==> src/rtl/sv_uart_pkg.sv <==
// Shared UART constants and helpers, common to the RX packer and the UART engine.
package sv_uart_pkg;

  localparam int WORD_WIDTH    = 8;
  localparam int BITS_PER_CHAR = 10;

  function automatic int words_num(input int data_width);
    return data_width / WORD_WIDTH;
  endfunction

endpackage

==> src/rtl/sv_uart_rx_packer_if.sv <==
// Stream bundle for the RX packer: byte stream in from the engine, word stream out to user logic.
interface sv_uart_rx_packer_if #(
  parameter int DATA_WIDTH = 24
);
  import sv_uart_pkg::*;

  logic [WORD_WIDTH-1:0] s_axis_tdata;
  logic                  s_axis_tvalid;
  logic                  s_axis_tready;
  logic [DATA_WIDTH-1:0] m_axis_tdata;
  logic                  m_axis_tvalid;
  logic                  m_axis_tready;

  // Environment side: supplies bytes, consumes words.
  modport master (
    output s_axis_tdata, s_axis_tvalid, m_axis_tready,
    input  s_axis_tready, m_axis_tdata, m_axis_tvalid
  );

  // Packer side.
  modport slave (
    input  s_axis_tdata, s_axis_tvalid, m_axis_tready,
    output s_axis_tready, m_axis_tdata, m_axis_tvalid
  );

endinterface

==> src/rtl/sv_uart_timeout.sv <==
// Character-time silence counter: counts while enabled, pulses expire once the limit is reached.
module sv_uart_timeout (
  input  logic        clk,
  input  logic        rst,
  input  logic        restart,
  input  logic        enable,
  input  logic [31:0] limit,
  output logic        expire
);

  logic [31:0] count;

  // >= keeps a shrinking limit from being skipped over when the divider changes mid-count.
  assign expire = enable && (limit != 32'd0) && (count >= limit - 32'd1);

  always_ff @(posedge clk or posedge rst) begin
    if (rst) begin
      count <= 32'd0;
    end else if (restart || !enable || expire) begin
      count <= 32'd0;
    end else begin
      count <= count + 32'd1;
    end
  end

endmodule

==> src/rtl/sv_uart_rx_packer.sv <==
// Packs received UART bytes (MSB byte first) into DATA_WIDTH words, dropping partial words after silence.
// Optional drop counter port odrop_cnt is enabled by defining SV_UART_RX_PACKER_STAT_EN.
module sv_uart_rx_packer
  import sv_uart_pkg::*;
#(
  parameter int DATA_WIDTH    = 24,
  parameter int TIMEOUT_CHARS = 4
) (
  input  logic        iclk,
  input  logic        irst,
  sv_uart_rx_packer_if.slave bus,
  input  logic [15:0] idivider,
`ifdef SV_UART_RX_PACKER_STAT_EN
  output logic [15:0] odrop_cnt,
`endif
  output logic        oflush
);

  localparam int WORDS_NUM = words_num(DATA_WIDTH);
  localparam int CNT_W     = $clog2(WORDS_NUM);
  localparam int SREG_W    = DATA_WIDTH - WORD_WIDTH;
  localparam logic [CNT_W-1:0] LAST = CNT_W'(WORDS_NUM - 1);

  typedef logic [SREG_W-1:0] sreg_t;

  logic [CNT_W-1:0] cnt;
  sreg_t            sreg;
  logic             accept;
  logic             expire;
  logic [31:0]      limit;

  // The completing byte is the only one that waits for the output register to drain.
  assign bus.s_axis_tready = ~bus.m_axis_tvalid | (cnt != LAST);
  assign accept            = bus.s_axis_tvalid & bus.s_axis_tready;

  assign limit = (TIMEOUT_CHARS == 0) ? 32'd0
               : 32'(idivider) * 32'(BITS_PER_CHAR * TIMEOUT_CHARS);

  sv_uart_timeout u_timeout (
    .clk     (iclk),
    .rst     (irst),
    .restart (accept),
    .enable  (cnt != '0),
    .limit   (limit),
    .expire  (expire)
  );

  always_ff @(posedge iclk or posedge irst) begin
    if (irst) begin
      cnt               <= '0;
      sreg              <= '0;
      bus.m_axis_tdata  <= '0;
      bus.m_axis_tvalid <= 1'b0;
      oflush            <= 1'b0;
    end else begin
      oflush <= 1'b0;
      if (bus.m_axis_tvalid && bus.m_axis_tready) begin
        bus.m_axis_tvalid <= 1'b0;
      end
      // An accepted byte takes priority over a coincident timeout expiry.
      if (accept) begin
        sreg <= sreg_t'({sreg, bus.s_axis_tdata});
        if (cnt == LAST) begin
          bus.m_axis_tdata  <= {sreg, bus.s_axis_tdata};
          bus.m_axis_tvalid <= 1'b1;
          cnt               <= '0;
        end else begin
          cnt <= cnt + 1'b1;
        end
      end else if (expire) begin
        cnt    <= '0;
        sreg   <= '0;
        oflush <= 1'b1;
      end
    end
  end

`ifdef SV_UART_RX_PACKER_STAT_EN
  always_ff @(posedge iclk or posedge irst) begin
    if (irst) begin
      odrop_cnt <= 16'd0;
    end else if (oflush && (odrop_cnt != 16'hFFFF)) begin
      odrop_cnt <= odrop_cnt + 16'd1;
    end
  end
`endif

endmodule

==> src/flat_wrapper.sv <==
// flat-port wrapper written by rule: the top's interface ports become plain ports
module sv_uart_rx_packer_flat import sv_uart_pkg::*;
#(
  parameter int DATA_WIDTH    = 24,
  parameter int TIMEOUT_CHARS = 4
)
  (iclk, irst, idivider, oflush, bus_s_axis_tdata, bus_s_axis_tvalid, bus_m_axis_tready, bus_s_axis_tready, bus_m_axis_tdata, bus_m_axis_tvalid);
  sv_uart_rx_packer_if #(.DATA_WIDTH(DATA_WIDTH)) bus_i ();
  input  logic iclk;
  input  logic irst;
  input  logic [15:0] idivider;
  output logic oflush;
  input wire logic [$bits(bus_i.s_axis_tdata)-1:0] bus_s_axis_tdata;
  input wire logic [$bits(bus_i.s_axis_tvalid)-1:0] bus_s_axis_tvalid;
  input wire logic [$bits(bus_i.m_axis_tready)-1:0] bus_m_axis_tready;
  output wire logic [$bits(bus_i.s_axis_tready)-1:0] bus_s_axis_tready;
  output wire logic [$bits(bus_i.m_axis_tdata)-1:0] bus_m_axis_tdata;
  output wire logic [$bits(bus_i.m_axis_tvalid)-1:0] bus_m_axis_tvalid;
  assign bus_i.s_axis_tdata = bus_s_axis_tdata;
  assign bus_i.s_axis_tvalid = bus_s_axis_tvalid;
  assign bus_i.m_axis_tready = bus_m_axis_tready;
  assign bus_s_axis_tready = bus_i.s_axis_tready;
  assign bus_m_axis_tdata = bus_i.m_axis_tdata;
  assign bus_m_axis_tvalid = bus_i.m_axis_tvalid;
  sv_uart_rx_packer #(.DATA_WIDTH(DATA_WIDTH), .TIMEOUT_CHARS(TIMEOUT_CHARS)) u_core (.iclk(iclk), .irst(irst), .bus(bus_i), .idivider(idivider), .oflush(oflush));
endmodule
==> config.mk <==
export PLATFORM = asap7
export DESIGN_NAME = sv_uart_rx_packer_flat
export DESIGN_NICKNAME = d
export VERILOG_FILES = /design/src/rtl/sv_uart_pkg.sv /design/src/rtl/sv_uart_rx_packer_if.sv /design/src/rtl/sv_uart_timeout.sv /design/src/rtl/sv_uart_rx_packer.sv /design/src/flat_wrapper.sv
export SDC_FILE = /design/constraint.sdc
export NUM_CORES = 1
export LEC_CHECK = 0
export BUFFER_PORTS_ARGS = -buffer_cell BUFx2_ASAP7_75t_R
export CAP_MARGIN = 30
export CORE_MARGIN = 2
export CORE_UTILIZATION = 44
export CORNER = BC
export DETAILED_ROUTE_END_ITERATION = 16
export GPL_ROUTABILITY_DRIVEN = 0
export PLACE_DENSITY_LB_ADDON = 0.05
export SYNTH_ARGS = -nofsm -noshare
export SYNTH_HDL_FRONTEND = slang
export SYNTH_SLANG_ARGS = --single-unit
export TNS_END_PERCENT = 100
==> constraint.sdc <==
# times in ps, capacitances in fF
create_clock -name iclk -period 470 [get_ports iclk]
set_input_delay 0 -clock iclk [delete_from_list [all_inputs] [get_ports iclk]]
set_output_delay 0 -clock iclk [all_outputs]
set_load 10 [all_outputs]
Word level (Yosys, flattened, before mapping) --
Index checks and enable logic that the tools add are counted.
Word-level totals: bits in registers 76, bits of input ports 28, logic and storage cells 37
Operators by class: add/sub/neg operators 3, multipliers 1, $lt $le $gt $ge 1, equal/unequal tests 2, mux-type cells 11, bitwise gates (word level) 3, reduce and logical (&&, ||, !) cells 10
Operators with widths (number):
- $add 32x1->32 const B | 1
- $ge 32x32->1 | 1
- $mux 16 | 2
- $mux 32 | 1
- $reduce_bool 32->1 | 1
- $sub 22x1->23 const B | 1
- $mul 16x3->19 const B | 1
- $mux 2 | 3
- $mux 1 | 5
- $reduce_bool 2->1 | 2
- $logic_and 1x1->1 | 3
- $add 2x1->2 const B | 1
- $eq 2x2->1 const B | 1
- $logic_or 1x1->1 | 2
- $ne 2x2->1 const B | 1
- $reduce_and 2->1 | 1
- $and 1x1->1 | 1
- $logic_not 1->1 | 1
- $not 1->1 | 1
- $or 1x1->1 | 1

Longest topological paths before layout --
Gate-level depths: netlist of run 1.
depth after elaboration 6, mapped depth 18, mapped depth without buffers 15

Hierarchy --
Synthesis of run 1 repeated with hierarchy kept, for this count alone.
Unflattened totals: cells, all modules 729, area total of the unflattened synthesis 96.038 sq um
Modules (own cells, without submodules):
- sv_uart_rx_packer | times used 1, cells an instance 370, area an instance 48.537 sq um, seq. area each 16.680 sq um
- sv_uart_timeout | times used 1, cells an instance 359, area an instance 47.502 sq um, seq. area each 12.131 sq um

Worst setup path after synthesis of run 1 --
OpenSTA, ideal clock, no wires.
path kind register to register, start point register u_core.u_timeout.count[0], end point register u_core.u_timeout.count[29], data arrival time 455.9 ps, data required time 455.2 ps, path slack -0.7 ps, stages on the path, launching flop included 14, path buffers 0, clock period less this slack 470.7 ps, cell sequence DFFASRHQNx1 OR5x1 OR5x1 OR3x2 OR4x1 OR3x1 OR2x2 OR3x1 OR3x1 OR3x1 OR3x2 OR4x1 XOR2x2 AND3x2
Between the ends: cells in the longest elaborated chain, start to end 4, elaborated cells between the ends (all ways) 5, classes of those cells add/sub (1); order compare (1); mux (1); reduce/logical (2)
Ends and longest elaborated chain:
- from (decl) | RTL line sv_uart_timeout.sv:11 | logic [31:0] count;
- from (signal assigned) | RTL line sv_uart_timeout.sv:22 | count <= count + 32'd1;
- $ge 32x32->1 | RTL line sv_uart_timeout.sv:14 | assign expire = enable && (limit != 32'd0) && (count >= limit - 32'd1);
- $logic_and 1x1->1 | RTL line sv_uart_timeout.sv:14
- $logic_or 1x1->1 | RTL line sv_uart_timeout.sv:19 | end else if (restart || !enable || expire) begin
- $mux 32 * | RTL line sv_uart_timeout.sv:19
Mark *: on every way between the ends. The rest lies on a longest branch, timed or not. A chain may end at the register's enable or synchronous reset.

Worst setup path after layout of run 1 --
start point register u_core.u_timeout.count[3], end point register u_core.u_timeout.count[29]
The elaborated chain is that of the path after synthesis.

==> flow_results.xml, run 1 <==
<?xml version="1.0" encoding="UTF-8"?>
<metrics>
  <group name="outcome">
    <metric name="status" unit="">finished with violations</metric>
    <metric name="failed_checks" unit="">hold timing</metric>
  </group>
  <group name="sta">
    <metric name="timing_worst_slew_pin_value" unit="ps">134</metric>
    <metric name="maxSlewViolCount" unit="">0</metric>
    <metric name="slew_headroom" unit="%">58.1</metric>
    <metric name="hold_ws" unit="ps">-0.891</metric>
    <metric name="timing.final.crit_period" unit="ps">452</metric>
    <metric name="timing.final.hold_violations" unit="">8</metric>
    <metric name="achievable-frequency" unit="MHz">2210</metric>
    <metric name="grt_setup_unrepaired" unit="">false</metric>
    <metric name="fin_crit_sh" unit="%">96.2</metric>
    <metric name="setup_viol_count_final" unit="">0</metric>
    <metric name="skew" unit="ps">4.64</metric>
  </group>
  <group name="clock_network">
    <metric name="clk-insertion-delay-late" unit="ps">49</metric>
    <metric name="clkSinkCount" unit="">76</metric>
    <metric name="cts_made_buffers" unit="">9</metric>
    <metric name="resize_count_post_cts" unit="">0</metric>
    <metric name="post_cts.repair.setup_buffers" unit="">0</metric>
    <metric name="cts.path.max_buffers" unit="">2</metric>
    <metric name="tritoncts" unit="">built</metric>
    <metric name="cts_root_buf" unit="">BUFx4_ASAP7_75t_R</metric>
    <metric name="max_h_tree_level" unit="">3</metric>
    <metric name="clk_pin_slew_worst_paths" unit="ps">22</metric>
  </group>
  <group name="yosys">
    <metric name="synth_seq_cells" unit="">76</metric>
    <metric name="post_synth_most_frequent_cells" unit="">82 x NAND2x1_ASAP7_75t_R, 76 x DFFASRHQNx1_ASAP7_75t_R, 60 x INVx1_ASAP7_75t_R</metric>
    <metric name="number_of_instances_in_the_synthesized_netlist" unit="">739</metric>
    <metric name="library_cell_with_the_highest_instance_count_after_synthesis" unit="">NAND2x1_ASAP7_75t_R</metric>
    <metric name="synthXorXnorAreaFrac" unit="%">7.64</metric>
    <metric name="synth.top_cell.area_share" unit="%">29.9</metric>
    <metric name="yosys_most_used_dff" unit="">DFFASRHQNx1_ASAP7_75t_R</metric>
    <metric name="synth-async-reset-ratio" unit="%">100</metric>
    <metric name="syn-mean-instance-area" unit="sq um">0.131</metric>
    <metric name="synth_compound_area_share" unit="%">24.6</metric>
    <metric name="yosysWarningCount" unit="">1</metric>
    <metric name="yosys.area_share.adder" unit="%">2.27</metric>
    <metric name="synth.top_cells.by_area" unit="">DFFASRHQNx1_ASAP7_75t_R 30%, NAND2x1_ASAP7_75t_R 7.4%, OA21x2_ASAP7_75t_R 5.0%, XNOR2x2_ASAP7_75t_R 4.8%, AND4x1_ASAP7_75t_R 4.2%</metric>
    <metric name="yosysSeqAreaShare" unit="%">29.9</metric>
    <metric name="netlist.top_cell.by_area" unit="">DFFASRHQNx1_ASAP7_75t_R</metric>
    <metric name="mappedNetlistArea" unit="sq um">96.5</metric>
    <metric name="synthSimpleGateAreaFrac" unit="%">29.6</metric>
    <metric name="synthDistinctLibCells" unit="">40</metric>
    <metric name="dominant_combinational_cell_family_by_area_after_synthesis" unit="">simple AND/OR/NAND/NOR gates</metric>
  </group>
  <group name="floorplan">
    <metric name="floorplan.io_pins" unit="">55</metric>
    <metric name="placement_rows" unit="">54</metric>
    <metric name="die_w" unit="microns">18.8</metric>
    <metric name="initial_utilization" unit="%">44.9</metric>
    <metric name="floorplan.die_area" unit="sq um">354</metric>
    <metric name="fp.dieH" unit="microns">18.8</metric>
    <metric name="core_area" unit="sq um">215</metric>
  </group>
  <group name="worst_setup_path">
    <metric name="crit_arrival" unit="ps">486</metric>
    <metric name="worstReg2RegStart" unit="">u_core.u_timeout.count[3]</metric>
    <metric name="type_of_the_setup_path_with_the_least_slack" unit="">flip-flop to flip-flop</metric>
    <metric name="startpoint_of_the_most_critical_setup_path" unit="">u_core.u_timeout.count[3]</metric>
    <metric name="kind_of_capture_point_of_the_worst_setup_path" unit="">flip-flop</metric>
    <metric name="setup.worst_path.start_class" unit="">flip-flop</metric>
    <metric name="worst-path-max-fanout" unit="">6</metric>
    <metric name="reg2reg_slack" unit="ps">18</metric>
    <metric name="timing.critical_path.required" unit="ps">504</metric>
  </group>
  <group name="pwr">
    <metric name="report.power.total" unit="mW">1.03</metric>
    <metric name="power.ir.vdd_worst" unit="V">0.00396</metric>
    <metric name="power.static_leakage" unit="nW">60.4</metric>
    <metric name="power-per-cell-area" unit="nW/um^2">9480</metric>
  </group>
  <group name="cells_and_area">
    <metric name="final_net_count" unit="">911</metric>
    <metric name="insertedDiodeCount" unit="">0</metric>
    <metric name="drive_above_1_share" unit="%">35.5</metric>
    <metric name="final_core_util" unit="%">50.7</metric>
    <metric name="layout-area-overhead-vs-synth" unit="%">13.0</metric>
    <metric name="finish.instance_area" unit="sq um">109</metric>
    <metric name="finish.cell_count_without_fillers" unit="">993</metric>
  </group>
  <group name="global_route">
    <metric name="grt_start_max_net_pins" unit="">52</metric>
    <metric name="first_pass_grt_wire_length" unit="microns">3190</metric>
    <metric name="gr-usage-all-layers" unit="%">6.65</metric>
    <metric name="vias_in_the_first_global_route" unit="">6679</metric>
    <metric name="grt.overflow.total" unit="">0</metric>
  </group>
  <group name="placement">
    <metric name="place_hpwl" unit="microns">1490</metric>
    <metric name="port_buffers" unit="">54</metric>
    <metric name="place_area" unit="sq um">105</metric>
    <metric name="place_inst" unit="">946</metric>
  </group>
  <group name="routing">
    <metric name="detail_route.wirelength" unit="microns">1960</metric>
    <metric name="post_drt_via_cell_ratio" unit="">7.39</metric>
    <metric name="detailroute.via_count" unit="">7337</metric>
    <metric name="remaining_drc_errors" unit="">0</metric>
    <metric name="detail_route.iter0.violations" unit="">216</metric>
    <metric name="antenna_left" unit="">0</metric>
    <metric name="detail_route.wl_per_cell" unit="microns">1.98</metric>
    <metric name="drt_first_pass_iters" unit="">4</metric>
  </group>
  <group name="hold_path">
    <metric name="timing.hold.worst.class" unit="">input pin to async pin</metric>
  </group>
  <group name="flow_run">
    <metric name="drv.max_cap_violation_count" unit="">0</metric>
  </group>
</metrics>
-- timing repair --
item / 4_1_cts / 5_1_grt
setup endpoints to repair: 0 / 0
endpoints found under the hold margin: 56 / 0
hold buffers: 31 / 0
-- where the power goes --
part           internal (mW)  switching (mW)
clock                 0.0646          0.0965
combinational          0.215           0.357
sequential             0.271          0.0304
-- path summary, 6_finish.rpt --
path,end,depth (start not counted)
worst max-delay path,u_core.u_timeout.count[29],13
worst min-delay path,u_core.u_timeout.count[25],4
worst max register to register,u_core.u_timeout.count[29],13
worst min register to register,u_core.bus.m_axis_tdata[20],2
max in group asynchronous,u_core.bus.m_axis_tdata[7],5
min in group iclk,u_core.sreg[2],5
-- per-stage QoR --
stage | setup TNS (ps) | setup WS [ps]
finish | 0 | 18.1
global route | 0 | 7.30
CTS | 0 | 18.5
detailed placement | -47.4 | -2.97
global placement | 0 | 3.99
floorplan | 0 | 1.60
-- per-layer routing --
| metal | share of wire, % | wire length, microns | global-route usage [%] | vias to the layer above |
|---|---|---|---|---|
| M4 | 6.1 | 119 | 1.25 | 26 |
| M3 | 51 | 1000 | 14.1 | 310 |
| M2 | 41 | 813 | 15.5 | 4146 |
| M6 | 0 | 0 | 0 | 0 |
| M1 | - | - | - | 2855 |
| M5 | 1.4 | 27 | 1.23 | 0 |
| M7 | 0 | 0 | 0 | - |
-- cell type report --
cell class,count,area [sq um]
fillers,1174,106
flip-flops and latches,76,28.8
tie cells,76,3.32
clock buffers,10,1.09
clock inverters,6,0.773
repair buffers,98,7.39
well taps,108,3.15
multi-input cells,559,61.9
inverters,60,2.64
-- flip-flops by register name (all words and copies together), names as in the netlist --
register and count:
u_core.cnt 2, u_core.sreg 16, u_core.bus.m_axis_tdata 24, u_core.oflush 1, u_core.bus.m_axis_tvalid 1, u_core.u_timeout.count 32
-- kinds of logic after synthesis --
group	after synthesis
AO/OA/AOI/OAI	193
XOR/XNOR	46
adder cells (fa/ha/maj)	15
buffers and inverters	103
flip-flops	76
other	1
AND/OR/NAND/NOR	305
-- worst max-delay path, cell delays in order, from the launching register on --
cell                     delay (ps)
DFFASRHQNx1_ASAP7_75t_R          54
OR5x1_ASAP7_75t_R                38
OR5x1_ASAP7_75t_R                37
OR3x2_ASAP7_75t_R                27
OR4x1_ASAP7_75t_R                30
OR3x1_ASAP7_75t_R                27
OR2x2_ASAP7_75t_R                23
OR3x1_ASAP7_75t_R                30
OR3x1_ASAP7_75t_R                26
OR3x1_ASAP7_75t_R                29
OR3x2_ASAP7_75t_R                35
OR4x1_ASAP7_75t_R                32
XOR2x2_ASAP7_75t_R               26
AND3x2_ASAP7_75t_R               20
-- cells in the final DEF (no fill, tap or decap), types with 29 or more instances in the layout --
cell                     count
OA21x2_ASAP7_75t_R          47
AND4x1_ASAP7_75t_R          40
INVx1_ASAP7_75t_R           59
DFFASRHQNx1_ASAP7_75t_R     76
AO21x1_ASAP7_75t_R          42
AND2x2_ASAP7_75t_R          29
AND3x1_ASAP7_75t_R          32
NAND2x1_ASAP7_75t_R         82
BUFx2_ASAP7_75t_R           85
OR3x1_ASAP7_75t_R           36
XNOR2x2_ASAP7_75t_R         29
TIEHIx1_ASAP7_75t_R         76
Note: power is estimated with default switching activity, not from simulation.
==> run 2: changes to the inputs <==
REMOVE_ABC_BUFFERS = 1   (was default)
clock period = 510 ps   (was 470 ps; I/O delays follow)
==> run 2 against run 1 <==
Net effect:
- register-to-register slack improved by 4 ps
- the run now ends clean
- highest routed layer unchanged
- worst setup slack better by 4.2 ps
- largest cell class unchanged
- hold slack improved by 2.5 ps
- first-iteration DRC count fell by 56%
==> flow_results.xml, run 2 (synthesized netlist as in run 1, its figures left out) <==
<?xml version="1.0" encoding="UTF-8"?>
<metrics>
  <group name="outcome">
    <metric name="status" unit="">completed</metric>
  </group>
  <group name="floorplan">
    <metric name="die_w" unit="microns">18.8</metric>
    <metric name="core_area" unit="sq um">215</metric>
    <metric name="floorplan.die_area" unit="sq um">354</metric>
    <metric name="initial_utilization" unit="%">44.9</metric>
    <metric name="floorplan.io_pins" unit="">55</metric>
    <metric name="placement_rows" unit="">54</metric>
    <metric name="fp.dieH" unit="microns">18.8</metric>
  </group>
  <group name="sta">
    <metric name="setup_viol_count_final" unit="">0</metric>
    <metric name="skew" unit="ps">4.47</metric>
    <metric name="achievable-frequency" unit="MHz">2050</metric>
    <metric name="grt_setup_unrepaired" unit="">false</metric>
    <metric name="slew_headroom" unit="%">62.6</metric>
    <metric name="hold_ws" unit="ps">1.64</metric>
    <metric name="timing_worst_slew_pin_value" unit="ps">120</metric>
    <metric name="fin_crit_sh" unit="%">95.6</metric>
    <metric name="tns" unit="ps">0</metric>
    <metric name="timing.final.crit_period" unit="ps">488</metric>
    <metric name="fin_ws" unit="ps">22.3</metric>
    <metric name="maxSlewViolCount" unit="">0</metric>
    <metric name="timing.final.hold_violations" unit="">0</metric>
  </group>
  <group name="clock_network">
    <metric name="clk_pin_slew_worst_paths" unit="ps">22</metric>
    <metric name="hold_buffers" unit="">43</metric>
    <metric name="cts_made_buffers" unit="">9</metric>
    <metric name="clkSinkCount" unit="">76</metric>
    <metric name="cts.path.max_buffers" unit="">2</metric>
    <metric name="cts_root_buf" unit="">BUFx4_ASAP7_75t_R</metric>
    <metric name="tritoncts" unit="">built</metric>
    <metric name="clk-insertion-delay-late" unit="ps">49</metric>
    <metric name="max_h_tree_level" unit="">3</metric>
    <metric name="post_cts.repair.setup_buffers" unit="">0</metric>
    <metric name="resize_count_post_cts" unit="">0</metric>
  </group>
  <group name="cells_and_area">
    <metric name="final_net_count" unit="">917</metric>
    <metric name="insertedDiodeCount" unit="">0</metric>
    <metric name="commonest_cells_after_routing_fill_and_taps_aside" unit="">99 x BUFx2_ASAP7_75t_R, 82 x NAND2x1_ASAP7_75t_R, 76 x DFFASRHQNx1_ASAP7_75t_R, 76 x TIEHIx1_ASAP7_75t_R, 59 x INVx1_ASAP7_75t_R</metric>
    <metric name="largest_register_ffs" unit="">32</metric>
    <metric name="final_core_util" unit="%">51.2</metric>
    <metric name="finish.cell_count_without_fillers" unit="">999</metric>
    <metric name="mostFrequentLayoutCell" unit="">BUFx2_ASAP7_75t_R</metric>
    <metric name="layout-area-overhead-vs-synth" unit="%">13.9</metric>
    <metric name="regMostFlops" unit="">u_core.u_timeout.count</metric>
    <metric name="reg.largest.list" unit="">u_core.u_timeout.count: 32 flops, u_core.bus.m_axis_tdata: 24 flops, u_core.sreg: 16 flops</metric>
    <metric name="finish.instance_area" unit="sq um">110</metric>
    <metric name="drive_above_1_share" unit="%">35.9</metric>
  </group>
  <group name="pwr">
    <metric name="power-per-cell-area" unit="nW/um^2">8640</metric>
    <metric name="power.static_leakage" unit="nW">60.9</metric>
    <metric name="swShare" unit="%">46.9</metric>
    <metric name="power.net_switching" unit="mW">0.445</metric>
    <metric name="report.power.total" unit="mW">0.950</metric>
    <metric name="power.clock.fraction" unit="%">14.9</metric>
    <metric name="cell_internal_pwr" unit="mW">0.505</metric>
    <metric name="power_frac_seq" unit="%">29.2</metric>
    <metric name="power_frac_comb" unit="%">55.9</metric>
    <metric name="power.ir.vdd_worst" unit="V">0.00353</metric>
  </group>
  <group name="hold_path">
    <metric name="timing.hold.worst.class" unit="">input pin to flip-flop</metric>
    <metric name="worst_hold_path.num_cells" unit="">5</metric>
  </group>
  <group name="routing">
    <metric name="detail_route.iter0.violations" unit="">95</metric>
    <metric name="detail_route.wl_per_cell" unit="microns">1.94</metric>
    <metric name="routedLengthm2" unit="microns">812</metric>
    <metric name="detailroute.via_count" unit="">7192</metric>
    <metric name="post_drt_via_cell_ratio" unit="">7.20</metric>
    <metric name="detail_route.wirelength" unit="microns">1940</metric>
    <metric name="antenna_left" unit="">0</metric>
    <metric name="drt_first_pass_iters" unit="">3</metric>
    <metric name="dr_wl_m4" unit="microns">100</metric>
    <metric name="route.m3.wl" unit="microns">986</metric>
    <metric name="remaining_drc_errors" unit="">0</metric>
  </group>
  <group name="worst_setup_path">
    <metric name="crit_arrival" unit="ps">522</metric>
    <metric name="critical_path.slowest_cell" unit="">DFFASRHQNx1_ASAP7_75t_R</metric>
    <metric name="type_of_the_setup_path_with_the_least_slack" unit="">flip-flop to flip-flop</metric>
    <metric name="cpPeakStageDelay" unit="ps">57</metric>
    <metric name="crit_cells" unit="">13</metric>
    <metric name="kind_of_capture_point_of_the_worst_setup_path" unit="">flip-flop</metric>
    <metric name="timing.critical_path.required" unit="ps">544</metric>
    <metric name="critical_path.cell_chain" unit="">OR5x1 &gt; OR5x1 &gt; OR3x2 &gt; OR4x1 &gt; OR3x1 &gt; OR2x2 &gt; OR3x1 &gt; OR3x1 &gt; OR3x1 &gt; OR3x2 &gt; OR4x1 &gt; XOR2x2 &gt; AND3x2</metric>
    <metric name="reg2reg_slack" unit="ps">22</metric>
    <metric name="crit_path_frequent_cell" unit="">OR3x1_ASAP7_75t_R</metric>
    <metric name="setup.worst_path.start_class" unit="">flip-flop</metric>
    <metric name="ff2ff_path_depth" unit="">13</metric>
    <metric name="worst_path_dominant_cell_family" unit="">simple AND/OR/NAND/NOR gates</metric>
    <metric name="critPathBufInv" unit="">0</metric>
    <metric name="worst-path-max-fanout" unit="">6</metric>
  </group>
  <group name="global_route">
    <metric name="first_pass_grt_wire_length" unit="microns">3170</metric>
    <metric name="grt_start_max_net_pins" unit="">52</metric>
    <metric name="gr-usage-all-layers" unit="%">6.62</metric>
    <metric name="grt.overflow.total" unit="">0</metric>
    <metric name="vias_in_the_first_global_route" unit="">6663</metric>
  </group>
  <group name="placement">
    <metric name="place_hpwl" unit="microns">1470</metric>
    <metric name="place_inst" unit="">939</metric>
    <metric name="place_area" unit="sq um">105</metric>
    <metric name="port_buffers" unit="">54</metric>
    <metric name="placement.setup.worst_slack" unit="ps">25.3</metric>
  </group>
  <group name="flow_run">
    <metric name="drv.max_cap_violation_count" unit="">0</metric>
  </group>
</metrics>
## run 2: power groups by stage
stage | logic, mW | clock network (mW) | registers, mW
3_3_place_gp | 0.514 | 0 | 0.283
3_5_place_dp | 0.521 | 0 | 0.283
4_1_cts | 0.534 | 0.144 | 0.278
5_1_grt | 0.552 | 0.151 | 0.280
2_1_floorplan | 0.428 | 0 | 0.281
6_report | 0.531 | 0.142 | 0.277
## run 2: layout make-up
class | instances | area, sq um
timing repair buffer | 104 | 8.37
multi-input combinational | 559 | 61.9
clock inverter | 6 | 0.773
clock buffer | 10 | 0.991
inverter | 60 | 2.64
tie | 76 | 3.32
fill | 1173 | 105
tap | 108 | 3.15
sequential | 76 | 28.8
## run 2: worst reg2reg max path, delay by kind of cell, from the launching register on
kind / cells / stage delay [ps]
AND/OR/NAND/NOR: 12 / 390
flip-flops: 1 / 57
XOR/XNOR: 1 / 26
## run 2: path summary, 6_finish.rpt
path                                                start                     endpoint
worst max-delay path            u_core.u_timeout.count[0]   u_core.u_timeout.count[29]
worst min-delay path                  bus_s_axis_tdata[0]               u_core.sreg[0]
worst max register to register  u_core.u_timeout.count[0]   u_core.u_timeout.count[29]
worst min register to register            u_core.sreg[15]  u_core.bus.m_axis_tdata[23]
max in group asynchronous                            irst   u_core.u_timeout.count[21]
min in group asynchronous                            irst   u_core.bus.m_axis_tdata[1]
## run 2: routing by layer
metal	track usage, %	up-vias	share of wire, %
M6	0	0	0
M2	15.7	4022	42
M1	-	2867	-
M7	0	-	0
M3	13.9	269	51
M5	1.50	0	1.9
M4	0.915	34	5.2
==> run 3: changes to the inputs <==
SETUP_SLACK_MARGIN = 40.0   (was default)
==> run 3 against run 2 <==
Net effect:
- sequential power about the same
- via count increased by 0.96%
- maximum frequency increased by 6.1%
- total power increased by 0.38%
- critical path type unchanged
- critical endpoint unchanged
- largest cell class unchanged
==> flow_results.xml, run 3 (synthesized netlist as in run 1, its figures left out) <==
<?xml version="1.0" encoding="UTF-8"?>
<metrics>
  <group name="routing">
    <metric name="antenna_left" unit="">0</metric>
    <metric name="detail_route.wirelength" unit="microns">1940</metric>
    <metric name="remaining_drc_errors" unit="">0</metric>
    <metric name="detailroute.via_count" unit="">7261</metric>
    <metric name="dr_wl_m4" unit="microns">96</metric>
    <metric name="routedLengthm2" unit="microns">822</metric>
    <metric name="detail_route.iter0.violations" unit="">102</metric>
    <metric name="drt_first_pass_iters" unit="">3</metric>
    <metric name="post_drt_via_cell_ratio" unit="">7.20</metric>
    <metric name="detail_route.wl_per_cell" unit="microns">1.92</metric>
    <metric name="route.m3.wl" unit="microns">984</metric>
  </group>
  <group name="pwr">
    <metric name="report.power.total" unit="mW">0.953</metric>
    <metric name="power.static_leakage" unit="nW">62.4</metric>
    <metric name="cell_internal_pwr" unit="mW">0.507</metric>
    <metric name="power_frac_comb" unit="%">56.2</metric>
    <metric name="power_frac_seq" unit="%">28.9</metric>
    <metric name="power-per-cell-area" unit="nW/um^2">8600</metric>
    <metric name="power.net_switching" unit="mW">0.446</metric>
    <metric name="power.ir.vdd_worst" unit="V">0.00354</metric>
    <metric name="swShare" unit="%">46.8</metric>
    <metric name="power.clock.fraction" unit="%">14.9</metric>
  </group>
  <group name="sta">
    <metric name="fin_crit_sh" unit="%">90.1</metric>
    <metric name="achievable-frequency" unit="MHz">2180</metric>
    <metric name="timing_worst_slew_pin_value" unit="ps">120</metric>
    <metric name="timing.final.crit_period" unit="ps">460</metric>
    <metric name="skew" unit="ps">4.80</metric>
    <metric name="grt_setup_unrepaired" unit="">false</metric>
    <metric name="slew_headroom" unit="%">62.6</metric>
    <metric name="maxSlewViolCount" unit="">0</metric>
    <metric name="tns" unit="ps">0</metric>
    <metric name="setup_viol_count_final" unit="">0</metric>
    <metric name="timing.final.hold_violations" unit="">0</metric>
  </group>
  <group name="placement">
    <metric name="place_area" unit="sq um">105</metric>
    <metric name="port_buffers" unit="">54</metric>
    <metric name="place_inst" unit="">939</metric>
    <metric name="place_hpwl" unit="microns">1470</metric>
  </group>
  <group name="worst_setup_path">
    <metric name="timing.critical_path.required" unit="ps">545</metric>
    <metric name="critical_path.cell_chain" unit="">OR5x1 &gt; OR5x1 &gt; OR3x2 &gt; OR4x1 &gt; OR3x1 &gt; OR2x2 &gt; OR3x1 &gt; OR3x2 &gt; OR3x1 &gt; OR3x2 &gt; OR4x1 &gt; XOR2x2 &gt; AND3x2</metric>
    <metric name="ff2ff_path_depth" unit="">13</metric>
    <metric name="cpPeakStageDelay" unit="ps">46</metric>
    <metric name="kind_of_capture_point_of_the_worst_setup_path" unit="">flip-flop</metric>
    <metric name="worst-path-max-fanout" unit="">6</metric>
    <metric name="crit_cells" unit="">13</metric>
    <metric name="worst_path_dominant_cell_family" unit="">simple AND/OR/NAND/NOR gates</metric>
    <metric name="setup.worst_path.start_class" unit="">flip-flop</metric>
    <metric name="crit_arrival" unit="ps">494</metric>
    <metric name="critical_path.slowest_cell" unit="">DFFASRHQNx1_ASAP7_75t_R</metric>
    <metric name="type_of_the_setup_path_with_the_least_slack" unit="">flip-flop to flip-flop</metric>
    <metric name="critPathBufInv" unit="">0</metric>
  </group>
  <group name="clock_network">
    <metric name="clk_pin_slew_worst_paths" unit="ps">22</metric>
    <metric name="cts.path.max_buffers" unit="">2</metric>
    <metric name="tritoncts" unit="">built</metric>
    <metric name="cts_root_buf" unit="">BUFx4_ASAP7_75t_R</metric>
    <metric name="clkSinkCount" unit="">76</metric>
    <metric name="clk-insertion-delay-late" unit="ps">49</metric>
    <metric name="max_h_tree_level" unit="">3</metric>
    <metric name="cts_made_buffers" unit="">9</metric>
  </group>
  <group name="floorplan">
    <metric name="die_w" unit="microns">18.8</metric>
    <metric name="floorplan.die_area" unit="sq um">354</metric>
    <metric name="core_area" unit="sq um">215</metric>
    <metric name="placement_rows" unit="">54</metric>
    <metric name="floorplan.io_pins" unit="">55</metric>
    <metric name="fp.dieH" unit="microns">18.8</metric>
    <metric name="initial_utilization" unit="%">44.9</metric>
  </group>
  <group name="flow_run">
    <metric name="drv.max_cap_violation_count" unit="">0</metric>
  </group>
  <group name="cells_and_area">
    <metric name="regMostFlops" unit="">u_core.u_timeout.count</metric>
    <metric name="reg.largest.list" unit="">u_core.u_timeout.count: 32 flops, u_core.bus.m_axis_tdata: 24 flops, u_core.sreg: 16 flops</metric>
    <metric name="n_fill_cell" unit="">1175</metric>
    <metric name="final_net_count" unit="">927</metric>
    <metric name="layout-area-overhead-vs-synth" unit="%">14.9</metric>
    <metric name="largest_register_ffs" unit="">32</metric>
    <metric name="drive_above_1_share" unit="%">36.7</metric>
    <metric name="finish.instance_area" unit="sq um">111</metric>
    <metric name="finish.cell_count_without_fillers" unit="">1009</metric>
    <metric name="insertedDiodeCount" unit="">0</metric>
    <metric name="commonest_cells_after_routing_fill_and_taps_aside" unit="">99 x BUFx2_ASAP7_75t_R, 82 x NAND2x1_ASAP7_75t_R, 76 x DFFASRHQNx1_ASAP7_75t_R, 76 x TIEHIx1_ASAP7_75t_R, 59 x INVx1_ASAP7_75t_R</metric>
    <metric name="mostFrequentLayoutCell" unit="">BUFx2_ASAP7_75t_R</metric>
  </group>
  <group name="global_route">
    <metric name="first_pass_grt_wire_length" unit="microns">3180</metric>
    <metric name="grt.overflow.total" unit="">0</metric>
    <metric name="grt_start_max_net_pins" unit="">52</metric>
    <metric name="gr-usage-all-layers" unit="%">6.64</metric>
    <metric name="vias_in_the_first_global_route" unit="">6687</metric>
  </group>
  <group name="hold_path">
    <metric name="timing.hold.worst.class" unit="">input pin to flip-flop</metric>
    <metric name="worst_hold_path.num_cells" unit="">5</metric>
  </group>
  <group name="outcome">
    <metric name="status" unit="">completed</metric>
  </group>
</metrics>
==> run 3: cell types whose count changed in the layout (fill, tap and decap cells not counted), sizes merged <==
cell | before | now
BUF | 114 | 124
==> run 3: final cells by class <==
cell class                      count  area [sq um]  share of cell area, %
Multi-Input combinational cell    559          61.9                   55.9
Sequential cell                    76          28.8                   26.0
Timing Repair Buffer              114          9.24                   8.34
Tie cell                           76          3.32                   3.00
Tap cell                          108          3.15                   2.84
Inverter                           60          2.64                   2.38
Clock buffer                       10         0.991                  0.895
Clock inverter                      6         0.773                  0.697
==> run 3: repair_timing <==
| item | CTS | global route |
|---|---|---|
| setup buffers | 5 | 5 |
| gates resized for setup | 0 | 1 |
| hold buffers | 43 | 1 |
| setup endpoints to repair | 2 | 2 |
| pin swaps | 1 | 3 |
| endpoints found under the hold margin | 95 | 1 |
==> run 3: final timing paths <==
check | slack, ps | end | startpoint
worst max-delay path | 50 | u_core.u_timeout.count[29] | u_core.u_timeout.count[2]
worst min-delay path | 1 | u_core.sreg[0] | bus_s_axis_tdata[0]
worst max register to register | 50 | u_core.u_timeout.count[29] | u_core.u_timeout.count[2]
worst min register to register | 46 | u_core.bus.m_axis_tdata[23] | u_core.sreg[15]
max in group asynchronous | 474 | u_core.u_timeout.count[20] | irst
min in group asynchronous | 6 | u_core.bus.m_axis_tdata[1] | irst
==> run 3: worst register-to-register path: cells and delay by family (launching register included) <==
| kind | cells | stage delay [ps] |
|---|---|---|
| xor gates and xnor gates | 1 | 26 |
| and+or+nand+nor | 12 | 373 |
| DFF | 1 | 46 |
==> run 3: power groups by stage <==
| stage | clock (mW) | combinational, mW | sequential, mW |
|---|---|---|---|
| global placement | 0 | 0.514 | 0.283 |
| detailed placement | 0 | 0.521 | 0.283 |
| finish | 0.142 | 0.536 | 0.275 |
| floorplan | 0 | 0.428 | 0.281 |
| CTS | 0.144 | 0.539 | 0.276 |
| global route | 0.152 | 0.557 | 0.278 |
==> run 3: metal layers <==
layer  global-route usage [%]  part of all wire [%]  vias up
M4                      0.915                   4.9       36
M5                       1.50                   1.9        0
M7                          0                     0        -
M6                          0                     0        0
M2                       15.8                    42     4073
M1                          -                     -     2887
M3                       13.8                    51      265
==> run 3: metrics by stage <==
| stage | hold WS, ps | setup WS (ps) | util (%) |
|---|---|---|---|
| after floorplan | -4.34 | 25.2 | - |
| after global placement | 7.65 | 29.7 | 48.4 |
| after detailed placement | 7.88 | 25.3 | 48.8 |
| after CTS | 0.0935 | 41.7 | 51.3 |
| after global routing | 0.236 | 41.4 | 51.6 |
| final | 1.44 | 50.5 | 51.6 |
